===== config.mk =====
export PLATFORM = ihp-sg13g2
export DESIGN_NAME = ccd_cds_sampler
export DESIGN_NICKNAME = d
export VERILOG_FILES = /design/src/rtl/ccd_cds_sampler.sv
export SDC_FILE = /design/constraint.sdc
export NUM_CORES = 1
export LEC_CHECK = 0
export BUFFER_PORTS_ARGS = -buffer_cell sg13g2_buf_2
export CORE_AREA = 35 35 179 182
export CTS_CLUSTER_SIZE = 4
export DETAILED_ROUTE_END_ITERATION = 7
export DIE_AREA = 0 0 214 217
export SLEW_MARGIN = 30
export SYNTH_ARGS = -nofsm -noshare
export SYNTH_HDL_FRONTEND = slang
export SYNTH_SLANG_ARGS = --single-unit

===== constraint.sdc =====
create_clock -name clk -period 1.74 [get_ports clk]
set_input_delay 0.087 -clock clk [delete_from_list [all_inputs] [get_ports clk]]
set_output_delay 0.087 -clock clk [all_outputs]
set_load 0.01 [all_outputs]

===== src/rtl/ccd_cds_sampler.sv =====
// Correlated-double-sampling controller: watches CCD phase lines, requests a reset
// and a signal conversion per pixel, and streams the clamped difference.
module ccd_cds_sampler #(
  parameter int ADC_W       = 12,
  parameter int PIXELS      = 2051,
  parameter int SETTLE_CYC  = 8,
  parameter int ADC_TIMEOUT = 255
) (
  input  logic             clk,
  input  logic             rst_n,
  input  logic             enable,
  input  logic             phi_p,
  input  logic             phi_r,
  input  logic             phi_l1,
  output logic             adc_start,
  input  logic             adc_valid,
  input  logic [ADC_W-1:0] adc_data,
  output logic [ADC_W-1:0] pix_data,
  output logic             pix_valid,
  input  logic             pix_ready,
  output logic             pix_last,
  output logic             frame_active,
  input  logic             err_clr,
  output logic             overflow,
  output logic             seq_err,
  output logic             timeout_err
);

  localparam int CNT_W = $clog2(PIXELS + 1);
  localparam logic [2:0] S_IDLE   = 3'd0;
  localparam logic [2:0] S_WAIT   = 3'd1;
  localparam logic [2:0] S_SET_R  = 3'd2;
  localparam logic [2:0] S_SET_S  = 3'd3;
  localparam logic [2:0] S_CONV_R = 3'd4;
  localparam logic [2:0] S_CONV_S = 3'd5;
  localparam logic [CNT_W-1:0] LAST_IDX   = CNT_W'(PIXELS - 1);
  localparam logic [CNT_W-1:0] FULL_CNT   = CNT_W'(PIXELS);
  localparam logic [7:0]       SETTLE_END = 8'(SETTLE_CYC - 1);
  localparam logic [9:0]       TMO_END    = 10'(ADC_TIMEOUT - 1);

  // Phase bits ordered {phi_p, phi_r, phi_l1}.
  logic [2:0]       ph_q, ph_d, ph_prev_q, ph_prev_d;
  logic [2:0]       state_q, state_d;
  logic [7:0]       settle_q, settle_d;
  logic [9:0]       tmo_q, tmo_d;
  logic [CNT_W-1:0] pix_cnt_q, pix_cnt_d;
  logic             have_ref_q, have_ref_d;
  logic [ADC_W-1:0] ref_q, ref_d;
  logic             adc_start_q, adc_start_d;
  logic             pix_valid_q, pix_valid_d;
  logic [ADC_W-1:0] pix_data_q, pix_data_d;
  logic             pix_last_q, pix_last_d;
  logic             frame_active_q, frame_active_d;
  logic             overflow_q, overflow_d;
  logic             seq_err_q, seq_err_d;
  logic             timeout_err_q, timeout_err_d;

  logic             fs, re, se, done, push, accept;
  logic             ovf_set, seq_set, tmo_set;
  logic signed [ADC_W:0] diff;
  logic [ADC_W-1:0] pix_calc;

  // Stream handshake: a pixel transfers on any rising clk edge where pix_valid and
  // pix_ready are both high; pix_data/pix_last hold steady until that transfer.
  always_comb begin
    ph_d      = {phi_p, phi_r, phi_l1};
    ph_prev_d = ph_q;
    fs        = ph_prev_q[2] & ~ph_q[2];
    re        = ph_prev_q[1] & ~ph_q[1];
    se        = ~ph_prev_q[0] & ph_q[0];
    done      = (pix_cnt_q == FULL_CNT);
    accept    = pix_valid_q & pix_ready;

    diff      = $signed({1'b0, ref_q}) - $signed({1'b0, adc_data});
    pix_calc  = diff[ADC_W] ? '0 : diff[ADC_W-1:0];

    state_d        = state_q;
    settle_d       = settle_q;
    tmo_d          = tmo_q;
    pix_cnt_d      = pix_cnt_q;
    have_ref_d     = have_ref_q;
    ref_d          = ref_q;
    adc_start_d    = 1'b0;
    pix_valid_d    = pix_valid_q & ~pix_ready;
    pix_data_d     = pix_data_q;
    pix_last_d     = accept ? 1'b0 : pix_last_q;
    frame_active_d = (accept && pix_last_q) ? 1'b0 : frame_active_q;
    push           = 1'b0;
    ovf_set        = 1'b0;
    seq_set        = 1'b0;
    tmo_set        = 1'b0;

    if (!enable) begin
      state_d    = S_IDLE;
      have_ref_d = 1'b0;
    end else if (fs) begin
      state_d        = S_WAIT;
      pix_cnt_d      = '0;
      have_ref_d     = 1'b0;
      frame_active_d = 1'b1;
      settle_d       = '0;
      tmo_d          = '0;
    end else begin
      case (state_q)
        S_WAIT: begin
          if (!done) begin
            if (re) begin
              state_d  = S_SET_R;
              settle_d = '0;
            end else if (se && have_ref_q) begin
              state_d  = S_SET_S;
              settle_d = '0;
            end
          end
        end
        S_SET_R, S_SET_S: begin
          seq_set = (re | se) & ~done;
          if (settle_q == SETTLE_END) begin
            adc_start_d = 1'b1;
            tmo_d       = '0;
            state_d     = (state_q == S_SET_R) ? S_CONV_R : S_CONV_S;
          end else begin
            settle_d = settle_q + 1'b1;
          end
        end
        S_CONV_R, S_CONV_S: begin
          seq_set = (re | se) & ~done;
          if (adc_valid) begin
            state_d = S_WAIT;
            if (state_q == S_CONV_R) begin
              ref_d      = adc_data;
              have_ref_d = 1'b1;
            end else begin
              push       = 1'b1;
              have_ref_d = 1'b0;
            end
          end else if (tmo_q == TMO_END) begin
            tmo_set    = 1'b1;
            have_ref_d = 1'b0;
            state_d    = S_WAIT;
          end else begin
            tmo_d = tmo_q + 1'b1;
          end
        end
        default: state_d = S_IDLE;
      endcase
    end

    // A dropped pixel still consumes its index so pix_last stays aligned to the frame.
    if (push) begin
      pix_cnt_d = pix_cnt_q + 1'b1;
      if (!pix_valid_q || accept) begin
        pix_valid_d = 1'b1;
        pix_data_d  = pix_calc;
        pix_last_d  = (pix_cnt_q == LAST_IDX);
      end else begin
        ovf_set = 1'b1;
      end
    end

    overflow_d    = (overflow_q & ~err_clr) | ovf_set;
    seq_err_d     = (seq_err_q & ~err_clr) | seq_set;
    timeout_err_d = (timeout_err_q & ~err_clr) | tmo_set;
  end

  always_ff @(posedge clk or negedge rst_n) begin
    if (!rst_n) begin
      ph_q           <= '0;
      ph_prev_q      <= '0;
      state_q        <= S_IDLE;
      settle_q       <= '0;
      tmo_q          <= '0;
      pix_cnt_q      <= '0;
      have_ref_q     <= 1'b0;
      ref_q          <= '0;
      adc_start_q    <= 1'b0;
      pix_valid_q    <= 1'b0;
      pix_data_q     <= '0;
      pix_last_q     <= 1'b0;
      frame_active_q <= 1'b0;
      overflow_q     <= 1'b0;
      seq_err_q      <= 1'b0;
      timeout_err_q  <= 1'b0;
    end else begin
      ph_q           <= ph_d;
      ph_prev_q      <= ph_prev_d;
      state_q        <= state_d;
      settle_q       <= settle_d;
      tmo_q          <= tmo_d;
      pix_cnt_q      <= pix_cnt_d;
      have_ref_q     <= have_ref_d;
      ref_q          <= ref_d;
      adc_start_q    <= adc_start_d;
      pix_valid_q    <= pix_valid_d;
      pix_data_q     <= pix_data_d;
      pix_last_q     <= pix_last_d;
      frame_active_q <= frame_active_d;
      overflow_q     <= overflow_d;
      seq_err_q      <= seq_err_d;
      timeout_err_q  <= timeout_err_d;
    end
  end

  assign adc_start    = adc_start_q;
  assign pix_valid    = pix_valid_q;
  assign pix_data     = pix_data_q;
  assign pix_last     = pix_last_q;
  assign frame_active = frame_active_q;
  assign overflow     = overflow_q;
  assign seq_err      = seq_err_q;
  assign timeout_err  = timeout_err_q;

endmodule


==> results of run 1 <==
cells in the final DEF, fill, tap and decap left out:
cell	n
sg13g2_nor4_1	3
sg13g2_buf_1	29
sg13g2_or2_2	2
sg13g2_mux2_1	7
sg13g2_buf_16	16
sg13g2_or4_1	2
sg13g2_buf_4	2
sg13g2_xor2_1	4
sg13g2_nand4_1	6
sg13g2_xnor2_1	14
sg13g2_and2_1	17
sg13g2_nor2b_2	4
sg13g2_a21oi_1	27
sg13g2_inv_1	30
sg13g2_nor2_1	39
sg13g2_a21o_1	5
sg13g2_nand3_1	13
sg13g2_nand2_2	1
sg13g2_mux2_2	1
sg13g2_nor3_2	1
sg13g2_and4_1	3
sg13g2_nand2_1	51
sg13g2_a21oi_2	3
sg13g2_o21ai_1	74
sg13g2_a22oi_1	6
sg13g2_or3_1	4
sg13g2_buf_2	44
sg13g2_dfrbpq_1	71
sg13g2_nand3b_1	3
sg13g2_and3_1	8
sg13g2_or4_2	1
sg13g2_nand2b_1	16
sg13g2_nor2b_1	15
sg13g2_nor3_1	4
sg13g2_nor2_2	1
sg13g2_buf_8	1
sg13g2_dlygate4sd3_1	11
sg13g2_a221oi_1	4
sequential cells by signal (all words and copies together), names as in the netlist, 3 cells and up:
name	cells
ph_prev_d	3
ph_prev_q	3
pix_cnt_q	12
pix_data	12
ref_q	12
settle_q	8
state_q	3
tmo_q	10
logic make-up (layout without fill, tap and decap cells):
family                 Yosys count  in the layout
buffers and inverters           45            133
flip-flops                      71             71
XOR/XNOR                        18             18
AND/OR/NAND/NOR                194            194
multiplexers                     8              8
AO/OA/AOI/OAI                  119            119
power breakdown:
part | total (W) | internal [W] | switching [W]
logic | 0.000325 | 0.000151 | 0.000174
registers | 0.00233 | 0.00229 | 0.0000416
clock network | 0.00197 | 0.00139 | 0.000580
total | 0.00463 | 0.00383 | 0.000796
path summary, 6_finish.rpt:
path | from | depth (start not counted) | to
max | adc_data[0] | 13 | pix_data[1]
min reg2reg | ph_prev_d[0] | 0 | ph_prev_q[0]
max in group asynchronous | rst_n | 3 | settle_q[4]
max reg2reg | ref_q[1] | 11 | pix_data[1]
min | pix_ready | 4 | pix_last
min in group asynchronous | rst_n | 1 | ph_prev_d[1]
layer usage:
| layer | part of all wire | vias up | GRT usage |
|---|---|---|---|
| Metal1 | - | 1778 | - |
| Metal2 | 0.56 | 1525 | 0.09885 |
| Metal3 | 0.43 | 30 | 0.06239 |
| Metal4 | 0.0074 | 0 | 0 |
| Metal5 | 0 | - | 0 |
synthesized netlist by cell type, types with 2 or more instances:
library cell / n / area [um2]
sg13g2_nor2_1: 40 / 290.3
sg13g2_nor2b_1: 15 / 136.1
sg13g2_or2_2: 2 / 21.77
sg13g2_a21oi_1: 28 / 254.0
sg13g2_buf_8: 3 / 70.76
sg13g2_and2_1: 17 / 154.2
sg13g2_or4_1: 2 / 29.03
sg13g2_or3_1: 4 / 50.80
sg13g2_dfrbpq_1: 71 / 3478
sg13g2_nand4_1: 6 / 65.32
sg13g2_inv_1: 21 / 114.3
sg13g2_nor2b_2: 4 / 50.80
sg13g2_nand2_1: 51 / 370.1
sg13g2_nor4_1: 3 / 32.66
sg13g2_and3_1: 8 / 101.6
sg13g2_buf_2: 3 / 27.22
sg13g2_mux2_1: 7 / 127.0
sg13g2_nor3_1: 4 / 36.29
sg13g2_a21oi_2: 2 / 29.03
sg13g2_a21o_1: 5 / 63.50
sg13g2_nand3b_1: 3 / 38.10
sg13g2_xnor2_1: 14 / 203.2
sg13g2_o21ai_1: 74 / 671.3
sg13g2_a22oi_1: 6 / 65.09
sg13g2_buf_1: 16 / 116.1
sg13g2_nand3_1: 13 / 117.9
sg13g2_and4_1: 3 / 43.55
sg13g2_nand2b_1: 16 / 145.2
sg13g2_a221oi_1: 4 / 58.06
sg13g2_buf_4: 2 / 29.03
sg13g2_xor2_1: 4 / 58.06
tightest hold or removal path, delay by kind of cell:
family                 cells  cell delay [ns]
AOI/OAI and AO/OA          1             0.04
buffers and inverters      1             0.06
and+or+nand+nor            2             0.09
final cells by class:
class	count	area, um2	share of cell area
clock buffer	17	749.3	0.08821
inverter	21	114.3	0.01346
sequential	71	3478	0.4094
clock inverter	9	48.99	0.005767
timing repair buffer	86	818.3	0.09633
multi-input combinational	339	3286	0.3868
per-stage QoR:
stage / total power (W) / setup TNS, ns / setup WS [ns] / hold WS (ns)
3_3_place_gp: 0.002638 / 0 / 0.1549 / 0.1800
4_1_cts: 0.004651 / 0 / 0.02416 / 0.009358
6_report: 0.004629 / 0 / 0.08704 / 0.01982
5_1_grt: 0.004766 / -0.03033 / -0.01553 / 0.007349
3_5_place_dp: 0.002652 / 0 / 0.07277 / 0.1793
2_1_floorplan: 0.002558 / 0 / 0.2917 / 0.1192
what timing repair did:
| item | CTS | global route |
|---|---|---|
| hold endpoints to repair | 11 | 0 |
| gates resized for setup | 0 | 3 |
| setup buffers | 0 | 4 |
| hold buffers | 11 | 0 |
| endpoints found under the setup margin | 0 | 11 |
==> parameters.txt, run 1 <==
Parameter                              Value

Timing
  Part of the cycle the worst path needs ... 0.9500
  Clock period minus worst slack ... 1.653 ns
  Final slew viol count ... 0
  Endpoints failing setup ... 0
  Maximum clock frequency ... 605.0 MHz
  Pins over their fanout limit ... 1
  Headroom to the max-slew limit ... 0.8687
  Hold violation count in the final report ... 0
  Largest clock skew in the final design ... 0.02126 ns
  Slew @ Worst Pin ... 0.3293 ns

Route
  Total length of routed Metal4 wires ... 99 um
  Starting DRT DRC Count ... 154
  Wire length on Metal2 ... 7581 um
  Number of remaining DRC errors ... 0
  Total via count in the routed design ... 3333
  Residual antenna-violating net count after detailed routing ... 0
  Metal3 routed WL ... 5752 um
  WL final ... 13430 um
  Count of TritonRoute iterations in the first routing pass ... 4
  DR WL/cell ... 24.74 um
  Drt via density ... 6.138

Yosys
  Share of synthesized cell area in and, or, nand and nor gates ... 0.2429
  Mapped Avg Cell Area ... 15.63 um2
  XOR/XNOR share of the synthesized area ... 0.03674
  Area fraction in compound gates after synthesis ... 0.1604
  Number of warnings reported in the yosys synthesis log ... 1
  Multiplexer share of the synthesized area ... 0.02066
  Number of instances in the synthesized netlist ... 455
  Dominant combinational cell family by area after synthesis ... simple AND/OR/NAND/NOR gates
  Synth cell types ... 35
  Synthesized net count ... 476
  Flip-flop and latch count after synthesis ... 71
  Post-Syn Area ... 7112 um2
  Most used flip-flop cell after synthesis ... sg13g2_dfrbpq_1
  Proportion of synthesized chip area in sequential cells ... 0.4890

Floorplanning
  Die span in y ... 217 um
  # Taps ... 0
  Initial standard-cell utilization of the core ... 0.3450
  Placeable core area ... 20620 um2
  Io pins ... 40
  Die Width ... 214 um
  Area of the die ... 46440 um2
  Cell Rows ... 38

Global routing
  Antenna violations before repair ... 0
  Via count of the first global-routing pass ... 3435
  Wire length of the first global-routing pass ... 21650 um
  Total overflow reported by the global router ... 0
  Aggregate global-route resource usage ... 0.03947
  Largest net degree at the start of global routing ... 17

Setup path
  Register-to-Register Setup Slack ... 0.11 ns
  Largest stage delay on the critical path ... 0.36 ns
  Slowest cell on crit path ... sg13g2_dlygate4sd3_1
  Maximum fanout along the worst path ... 5
  Total buffers and inverters traversed by the critical path ... 4
  Signal arrival time at the worst endpoint ... 1.81 ns
  CP required ... 1.90 ns
  Cell family with most CP delay ... buffers and inverters
  Crit path capture type ... flip-flop
  Worst setup SP type ... input port
  Cell-by-cell listing of the critical path ... dlygate4sd3_1, buf_2, nor2b_2, a221oi_1, nand4_1, buf_2, a21oi_1, or4_2, a21oi_2, o21ai_1, a21oi_2, buf_1, o21ai_1
  CP Class ... in2reg

Clocking
  Clock root buffer ... sg13g2_buf_8
  Number of H-tree levels ... 4
  Buffer depth of the longest clock path ... 2
  Source-to-sink clock delay at the later pin of the worst-skew pair ... 0.30 ns
  Sink count of the clock tree ... 71
  CTS buffer count ... 17
  Clock-pin slew reported for the worst setup and hold paths after clock tree synthesis ... 0.03 ns
  CTS tree ... done

Cells and area
  Share of final-layout standard cells stronger than drive strength 1 ... 0.1418
  Cell area after layout ... 8495 um2
  Synth-to-layout area growth ... 19.44%
  Number of filler cells placed in the layout ... 1283
  Final Instance Count excl. Fillers ... 543
  Post-layout net count ... 557
  Fraction of the core area covered by cells at the end of the flow ... 0.4121
  # diodes ... 0

Power and ir drop
  Cell area power density ... 545.0 nW/um2
  Cell leakage power ... 806.3 nW
  Worst VDD drop ... 0.003074 V

Worst hold path
  Worst Hold Class ... in2reg

Job
  Max Cap Viol ... 0

Place
  HPWL after DPL ... 10220 um
  Cell area after placement ... 7470 um2
  Placer Congestion ... 0.5023
  Number of placed instances with taps included ... 502
  Buffers on Ports ... 39

Outcome
  Violated checks ... max-fanout violations
  Status ... finished with violations
Note: power is estimated with default switching activity, not from simulation.
==> run 2, diff against run 1 <==
--- a/config.mk
+++ b/config.mk
@@ -10,7 +10,8 @@
 export CTS_CLUSTER_SIZE = 4
 export DETAILED_ROUTE_END_ITERATION = 7
 export DIE_AREA = 0 0 214 217
-export SLEW_MARGIN = 30
+export MAX_ROUTING_LAYER = Metal4
+export SLEW_MARGIN = 5
 export SYNTH_ARGS = -nofsm -noshare
 export SYNTH_HDL_FRONTEND = slang
 export SYNTH_SLANG_ARGS = --single-unit
==> run 2 against run 1 <==
Net effect:
- critical path depth did not move
- clock-buffer cell count unchanged
- largest power group unchanged
- sequential share of layout area is essentially flat
- the flow still finishes with violations (max-fanout violations)
- utilization about the same
- total power barely moved
- die area stayed put
- clock skew down 0.0097 ns
==> parameters.txt, run 2 (same netlist as run 1, synthesis figures left out) <==
Parameter                              Value

Outcome
  Violated checks ... max-fanout violations
  Status ... finished with violations

Setup path
  Crit path capture type ... flip-flop
  Cell-by-cell listing of the critical path ... dlygate4sd3_1, buf_2, nor2b_2, a221oi_1, nand4_1, buf_2, a21oi_1, or4_2, a21oi_2, o21ai_1, a21oi_2, buf_1, o21ai_1
  Largest stage delay on the critical path ... 0.36 ns
  Maximum fanout along the worst path ... 5
  CP Class ... in2reg
  CP required ... 1.90 ns
  Slowest cell on crit path ... sg13g2_dlygate4sd3_1
  R2r endpoint ... pix_data[1]
  Signal arrival time at the worst endpoint ... 1.83 ns
  Register-to-Register Setup Slack ... 0.11 ns
  Startpoint of the worst register-to-register path ... ref_q[1]
  Worst Reg-to-Reg Cells ... 11
  Worst setup SP type ... input port

Cells and area
  # diodes ... 0
  Synth-to-layout area growth ... 19.54%
  Share of final-layout standard cells stronger than drive strength 1 ... 0.1415
  Most common library cell in the layout ignoring fill and taps ... sg13g2_o21ai_1
  Highest-count cells in the layout ignoring fill and taps ... sg13g2_o21ai_1, sg13g2_dfrbpq_1, sg13g2_nand2_1
  Post-layout net count ... 558

Route
  Drt via density ... 6.162
  Wire length on Metal2 ... 7607 um
  Count of TritonRoute iterations in the first routing pass ... 4
  Total via count in the routed design ... 3352
  Total length of routed Metal4 wires ... 124 um
  Number of remaining DRC errors ... 0
  DR WL/cell ... 24.78 um
  Residual antenna-violating net count after detailed routing ... 0
  WL final ... 13480 um
  Metal3 routed WL ... 5751 um
  Starting DRT DRC Count ... 123

Timing
  Slew @ Worst Pin ... 0.3290 ns
  Hold Worst Slack ... 0.02539 ns
  Maximum clock frequency ... 599.1 MHz
  Endpoints failing setup ... 0
  Final slew viol count ... 0
  Clock period minus worst slack ... 1.669 ns
  Hold violation count in the final report ... 0
  Minimum setup slack in the final design ... 0.07089 ns
  Part of the cycle the worst path needs ... 0.9593
  Pins over their fanout limit ... 1
  Largest clock skew in the final design ... 0.01160 ns
  Headroom to the max-slew limit ... 0.8688

Place
  Buffers on Ports ... 39
  Placer Congestion ... 0.6203
  HPWL after DPL ... 10220 um
  Worst-case setup slack after placement ... 0.07277 ns

Floorplanning
  Area of the die ... 46440 um2
  Cell Rows ... 38
  Initial standard-cell utilization of the core ... 0.3450
  # Taps ... 0
  Io pins ... 40
  Die span in y ... 217 um
  Die Width ... 214 um
  Placeable core area ... 20620 um2

Power and ir drop
  Cell leakage power ... 804.9 nW
  Worst VDD drop ... 0.003071 V
  Cell area power density ... 544.7 nW/um2

Job
  Max Cap Viol ... 0

Worst hold path
  Hold-critical path depth ... 4
  Worst Hold Class ... in2reg
  Hold Crit Endpoint ... pix_last
  Start point of the worst hold path ... pix_ready

Clocking
  CTS tree ... done
  CTS buffer count ... 17
  Sink count of the clock tree ... 71
  Source-to-sink clock delay at the later pin of the worst-skew pair ... 0.29 ns
  Buffer depth of the longest clock path ... 2
  Clock-pin slew reported for the worst setup and hold paths after clock tree synthesis ... 0.03 ns
  Number of H-tree levels ... 4
  Clock root buffer ... sg13g2_buf_8

Global routing
  Via count of the first global-routing pass ... 3457
  Wire length of the first global-routing pass ... 21740 um
  Total overflow reported by the global router ... 0
  Antenna violations before repair ... 0
  Largest net degree at the start of global routing ... 17
  Aggregate global-route resource usage ... 0.05438
-- run 2: changes by cell type in the layout (fill, tap and decap cells not counted), sizes merged --
cell and change:
buf +1
-- run 2: timing repair --
| action | CTS | global route |
|---|---|---|
| gates resized for setup | 0 | 3 |
| setup endpoints to repair | 0 | 11 |
| setup buffers | 0 | 5 |
| hold buffers | 11 | 0 |
| endpoints found under the hold margin | 11 | 0 |
-- run 2: worst max-delay path: cells and delay by family --
| kind | cells | cell delay, ns |
|---|---|---|
| and+or+nand+nor | 3 | 0.37 |
| AOI/OAI and AO/OA | 6 | 0.67 |
| buffers and inverters | 4 | 0.70 |
-- run 2: where the power goes --
group / internal (W) / switching (W)
clock: 0.00139 / 0.000581
sequential: 0.00229 / 0.0000412
combinational: 0.000152 / 0.000175
total: 0.00383 / 0.000797
-- run 2: per-layer routing --
metal	part of all wire	global-route usage	vias to the layer above
Metal1	-	-	1778
Metal2	0.56	0.09802	1541
Metal3	0.43	0.06306	33
Metal4	0.0092	0	0
Metal5	0	-	-
-- run 2: cell type report --
type,instances,area [um2]
clock buffer,17,749.3
inverter,21,114.3
multi-input combinational,339,3286
sequential,71,3478
timing repair buffer,87,825.6
fill,1288,12110
clock inverter,9,48.99
-- run 2: worst max path at each step --
stage	slack (ns)	startpoint	cells after the start	endpoint
2_1_floorplan	0.29	pix_cnt_q[0]	12	pix_cnt_q[11]
3_3_place_gp	0.15	adc_data[0]	11	pix_data[7]
3_5_place_dp	0.07	ref_q[1]	10	pix_data[3]
4_1_cts	0.02	adc_data[0]	12	pix_data[1]
5_1_grt	-0.02	adc_data[0]	13	pix_data[1]
6_report	0.07	adc_data[0]	13	pix_data[1]
-- run 2: stage by stage --
| step | TNS, ns | power, W | area, um2 | cells | util |
|---|---|---|---|---|---|
| floorplan | 0 | 0.002558 | 7112 | 455 | - |
| CTS | 0 | 0.004651 | 8448 | 539 | 0.4098 |
| detailed placement | 0 | 0.002652 | 7470 | 502 | 0.3623 |
| finish | 0 | 0.004631 | 8502 | 544 | 0.4124 |
| global placement | 0 | 0.002638 | 7470 | 502 | 0.3623 |
| global route | -0.07949 | 0.004768 | 8502 | 544 | 0.4124 |
==> run 3, diff against run 2 <==
--- a/config.mk
+++ b/config.mk
@@ -5,11 +5,12 @@
 export SDC_FILE = /design/constraint.sdc
 export NUM_CORES = 1
 export LEC_CHECK = 0
+export ABC_AREA = 1
 export BUFFER_PORTS_ARGS = -buffer_cell sg13g2_buf_2
-export CORE_AREA = 35 35 179 182
+export CORE_AREA = 35 35 175 178
 export CTS_CLUSTER_SIZE = 4
 export DETAILED_ROUTE_END_ITERATION = 7
-export DIE_AREA = 0 0 214 217
+export DIE_AREA = 0 0 210 213
 export MAX_ROUTING_LAYER = Metal4
 export SLEW_MARGIN = 5
 export SYNTH_ARGS = -nofsm -noshare
==> run 3 against run 2 <==
Net effect:
- the run still ends with max-fanout violations unresolved
- synthesized cell count is 4.0% higher
- hold slack worse by 0.016 ns
- sequential share of layout area is 1.3 points higher
- flip-flop and latch count unchanged
- sequential power about the same
- clock-buffer cell count is the same
- non-clock buffer count shrank 8
- cell count increased by 5.0%
- area after synthesis shrank 5.5%
- die area down 3.7%
- global-route usage decreased by 0.16 points
- critical path type unchanged
- largest cell class unchanged
- largest power group unchanged
==> parameters.txt, run 3 <==
Parameter                              Value

Outcome
  Status ... finished with violations
  Violated checks ... max-fanout violations

Power and ir drop
  P_int ... 0.003763 W
  Switching fraction of total power ... 0.1603
  Sw Pwr ... 0.0007187 W
  Worst VDD drop ... 0.005288 V
  Cell area power density ... 543.7 nW/um2
  Sequential group share of total power ... 0.515
  Clk pwr share ... 0.439
  Cell leakage power ... 753.1 nW
  Combinational cell fraction of total power ... 0.047
  Overall power ... 0.004483 W

Timing
  Final setup TNS ... 0 ns
  Hold violation count in the final report ... 0
  Slew @ Worst Pin ... 0.2982 ns
  Largest clock skew in the final design ... 0.007692 ns
  Headroom to the max-slew limit ... 0.8811
  Minimum setup slack in the final design ... 0.1573 ns
  Endpoints failing setup ... 0
  Part of the cycle the worst path needs ... 0.9096
  Setup repair after global routing missed its margin ... false
  Pins over their fanout limit ... 1
  Clock period minus worst slack ... 1.583 ns
  Final slew viol count ... 0
  Maximum clock frequency ... 631.8 MHz

Floorplanning
  Area of the die ... 44730 um2
  Die span in y ... 213 um
  Io pins ... 40
  Die Width ... 210 um
  Initial standard-cell utilization of the core ... 0.3441
  # Taps ... 0
  Placeable core area ... 19540 um2
  Cell Rows ... 37

Clocking
  Clock-pin slew reported for the worst setup and hold paths after clock tree synthesis ... 0.03 ns
  Number of H-tree levels ... 4
  Source-to-sink clock delay at the later pin of the worst-skew pair ... 0.30 ns
  Clock root buffer ... sg13g2_buf_8
  Sink count of the clock tree ... 71
  CTS buffer count ... 17
  Buffer depth of the longest clock path ... 2
  CTS tree ... done

Cells and area
  Highest-count cells in the layout ignoring fill and taps ... sg13g2_nand2_1, sg13g2_inv_1, sg13g2_dfrbpq_1
  Share of final-layout standard cells stronger than drive strength 1 ... 0.1576
  Number of filler cells placed in the layout ... 1207
  Final Instance Count excl. Fillers ... 571
  Synth-to-layout area growth ... 22.65%
  Post-layout net count ... 585
  Fraction of the core area covered by cells at the end of the flow ... 0.4220
  Most common library cell in the layout ignoring fill and taps ... sg13g2_nand2_1
  # diodes ... 0

Setup path
  Signal arrival time at the worst endpoint ... 1.76 ns
  CP Class ... in2reg
  Cell-by-cell listing of the critical path ... dlygate4sd3_1, buf_2, inv_4, nor2_2, o21ai_1, nand2_2, nand2_2, nand2_2, nand2_2, nand2_2, nand2_2, nand3_1, nand2_2, nand3_1, nand2_2, nand3_1, nand2_2, buf_2, nand2_1, nand2_1
  Worst setup SP type ... input port
  Largest stage delay on the critical path ... 0.36 ns
  Cell type with the highest occurrence count on the critical path ... sg13g2_nand2_2
  Maximum fanout along the worst path ... 6
  Crit path capture type ... flip-flop
  Slowest cell on crit path ... sg13g2_dlygate4sd3_1
  CP required ... 1.92 ns

Place
  HPWL after DPL ... 9590 um
  Worst-case setup slack after placement ... 0.1805 ns
  Placer Congestion ... 0.5869
  Buffers on Ports ... 39
  Number of placed instances with taps included ... 529

Route
  Residual antenna-violating net count after detailed routing ... 0
  Count of TritonRoute iterations in the first routing pass ... 4
  WL final ... 12280 um
  Total via count in the routed design ... 3191
  DR WL/cell ... 21.51 um
  Number of remaining DRC errors ... 0
  Starting DRT DRC Count ... 145
  Drt via density ... 5.588

Global routing
  Largest net degree at the start of global routing ... 17
  Total overflow reported by the global router ... 0
  Via count of the first global-routing pass ... 3271
  Antenna violations before repair ... 0
  Wire length of the first global-routing pass ... 19730 um
  Aggregate global-route resource usage ... 0.05276

Yosys
  Most area-hungry cell type in the Yosys netlist ... sg13g2_dfrbpq_1
  Most repeated cell in the gate-level netlist after synthesis ... sg13g2_nand2_1
  Post-Syn Area ... 6722 um2
  Proportion of synthesized chip area in sequential cells ... 0.5174
  Most frequent cells after synthesis ... sg13g2_nand2_1, sg13g2_dfrbpq_1, sg13g2_inv_1, sg13g2_nor2_1, sg13g2_o21ai_1
  Synth cell types ... 29
  Synthesized net count ... 494
  Most used flip-flop cell after synthesis ... sg13g2_dfrbpq_1
  Flip-flop and latch count after synthesis ... 71
  Cell types with the largest area share after synthesis ... sg13g2_dfrbpq_1, sg13g2_nand2_1, sg13g2_nor2_1
  Mapped Avg Cell Area ... 14.21 um2
  Synth top area share ... 0.5174
  Number of instances in the synthesized netlist ... 473
  Number of warnings reported in the yosys synthesis log ... 1

Worst hold path
  Worst Hold Class ... in2reg

Job
  Max Cap Viol ... 0
[run 3: final cells by class]
type,count,area (um2),area share
Timing Repair Buffer,79,783.8,0.09507
Sequential cell,71,3478,0.4219
Multi-Input combinational cell,321,2754,0.3341
Clock inverter,9,48.99,0.005942
Clock buffer,17,749.3,0.09089
Inverter,74,430.0,0.05216
[run 3: cells by family after synthesis]
family / Yosys count / share of synthesized area
xor gates and xnor gates: 8 / 0.01727
AOI/OAI and AO/OA: 73 / 0.1009
buffers and inverters: 81 / 0.07287
DFF: 71 / 0.5174
and+or+nand+nor: 240 / 0.2915
[run 3: worst max-delay path, delay by kind of cell]
kind	cells	cell delay, ns
simple gates	15	0.94
buf+inv	4	0.59
compound gates	1	0.13
[run 3: worst paths after layout]
| path | startpoint | to | slack [ns] | cells past startpoint |
|---|---|---|---|---|
| max | adc_data[1] | pix_data[4] | 0.16 | 20 |
| min | adc_data[3] | ref_q[3] | 0.01 | 3 |
| max reg2reg | pix_cnt_q[0] | pix_cnt_q[11] | 0.19 | 21 |
| min reg2reg | ph_prev_d[1] | ph_prev_q[1] | 0.21 | 0 |
| max in group asynchronous | rst_n | settle_q[1] | 1.15 | 3 |
| min in group asynchronous | rst_n | pix_data[11] | 0.02 | 1 |
[run 3: power by group through the flow]
| stage | Sequential, W | Combinational, W | Clock (W) |
|---|---|---|---|
| after floorplan | 0.00232 | 0.000116 | 0 |
| after global placement | 0.00232 | 0.000185 | 0 |
| after detailed placement | 0.00233 | 0.000188 | 0 |
| after CTS | 0.00231 | 0.000211 | 0.00200 |
| after global routing | 0.00231 | 0.000235 | 0.00206 |
| final | 0.00231 | 0.000210 | 0.00197 |
[run 3: what timing repair did]
item / CTS / global route
endpoints found under the hold margin: 16 / 0
gates resized for setup: 0 / 1
hold buffers: 15 / 0
endpoints found under the setup margin: 0 / 6
setup buffers: 0 / 1
[run 3: metrics by stage]
step	instance area [um2]	hold slack [ns]
2_1_floorplan	6722	0.1192
3_3_place_gp	7192	0.1796
3_5_place_dp	7192	0.1793
4_1_cts	8236	0.003351
5_1_grt	8245	0.004398
6_report	8245	0.009739
[run 3: per-layer routing]
layer / routed length (um) / vias up / track usage
Metal1: - / 1741 / -
Metal5: 0 / - / -
Metal4: 168 / 0 / 0
Metal3: 4959 / 34 / 0.05679
Metal2: 7154 / 1416 / 0.1004
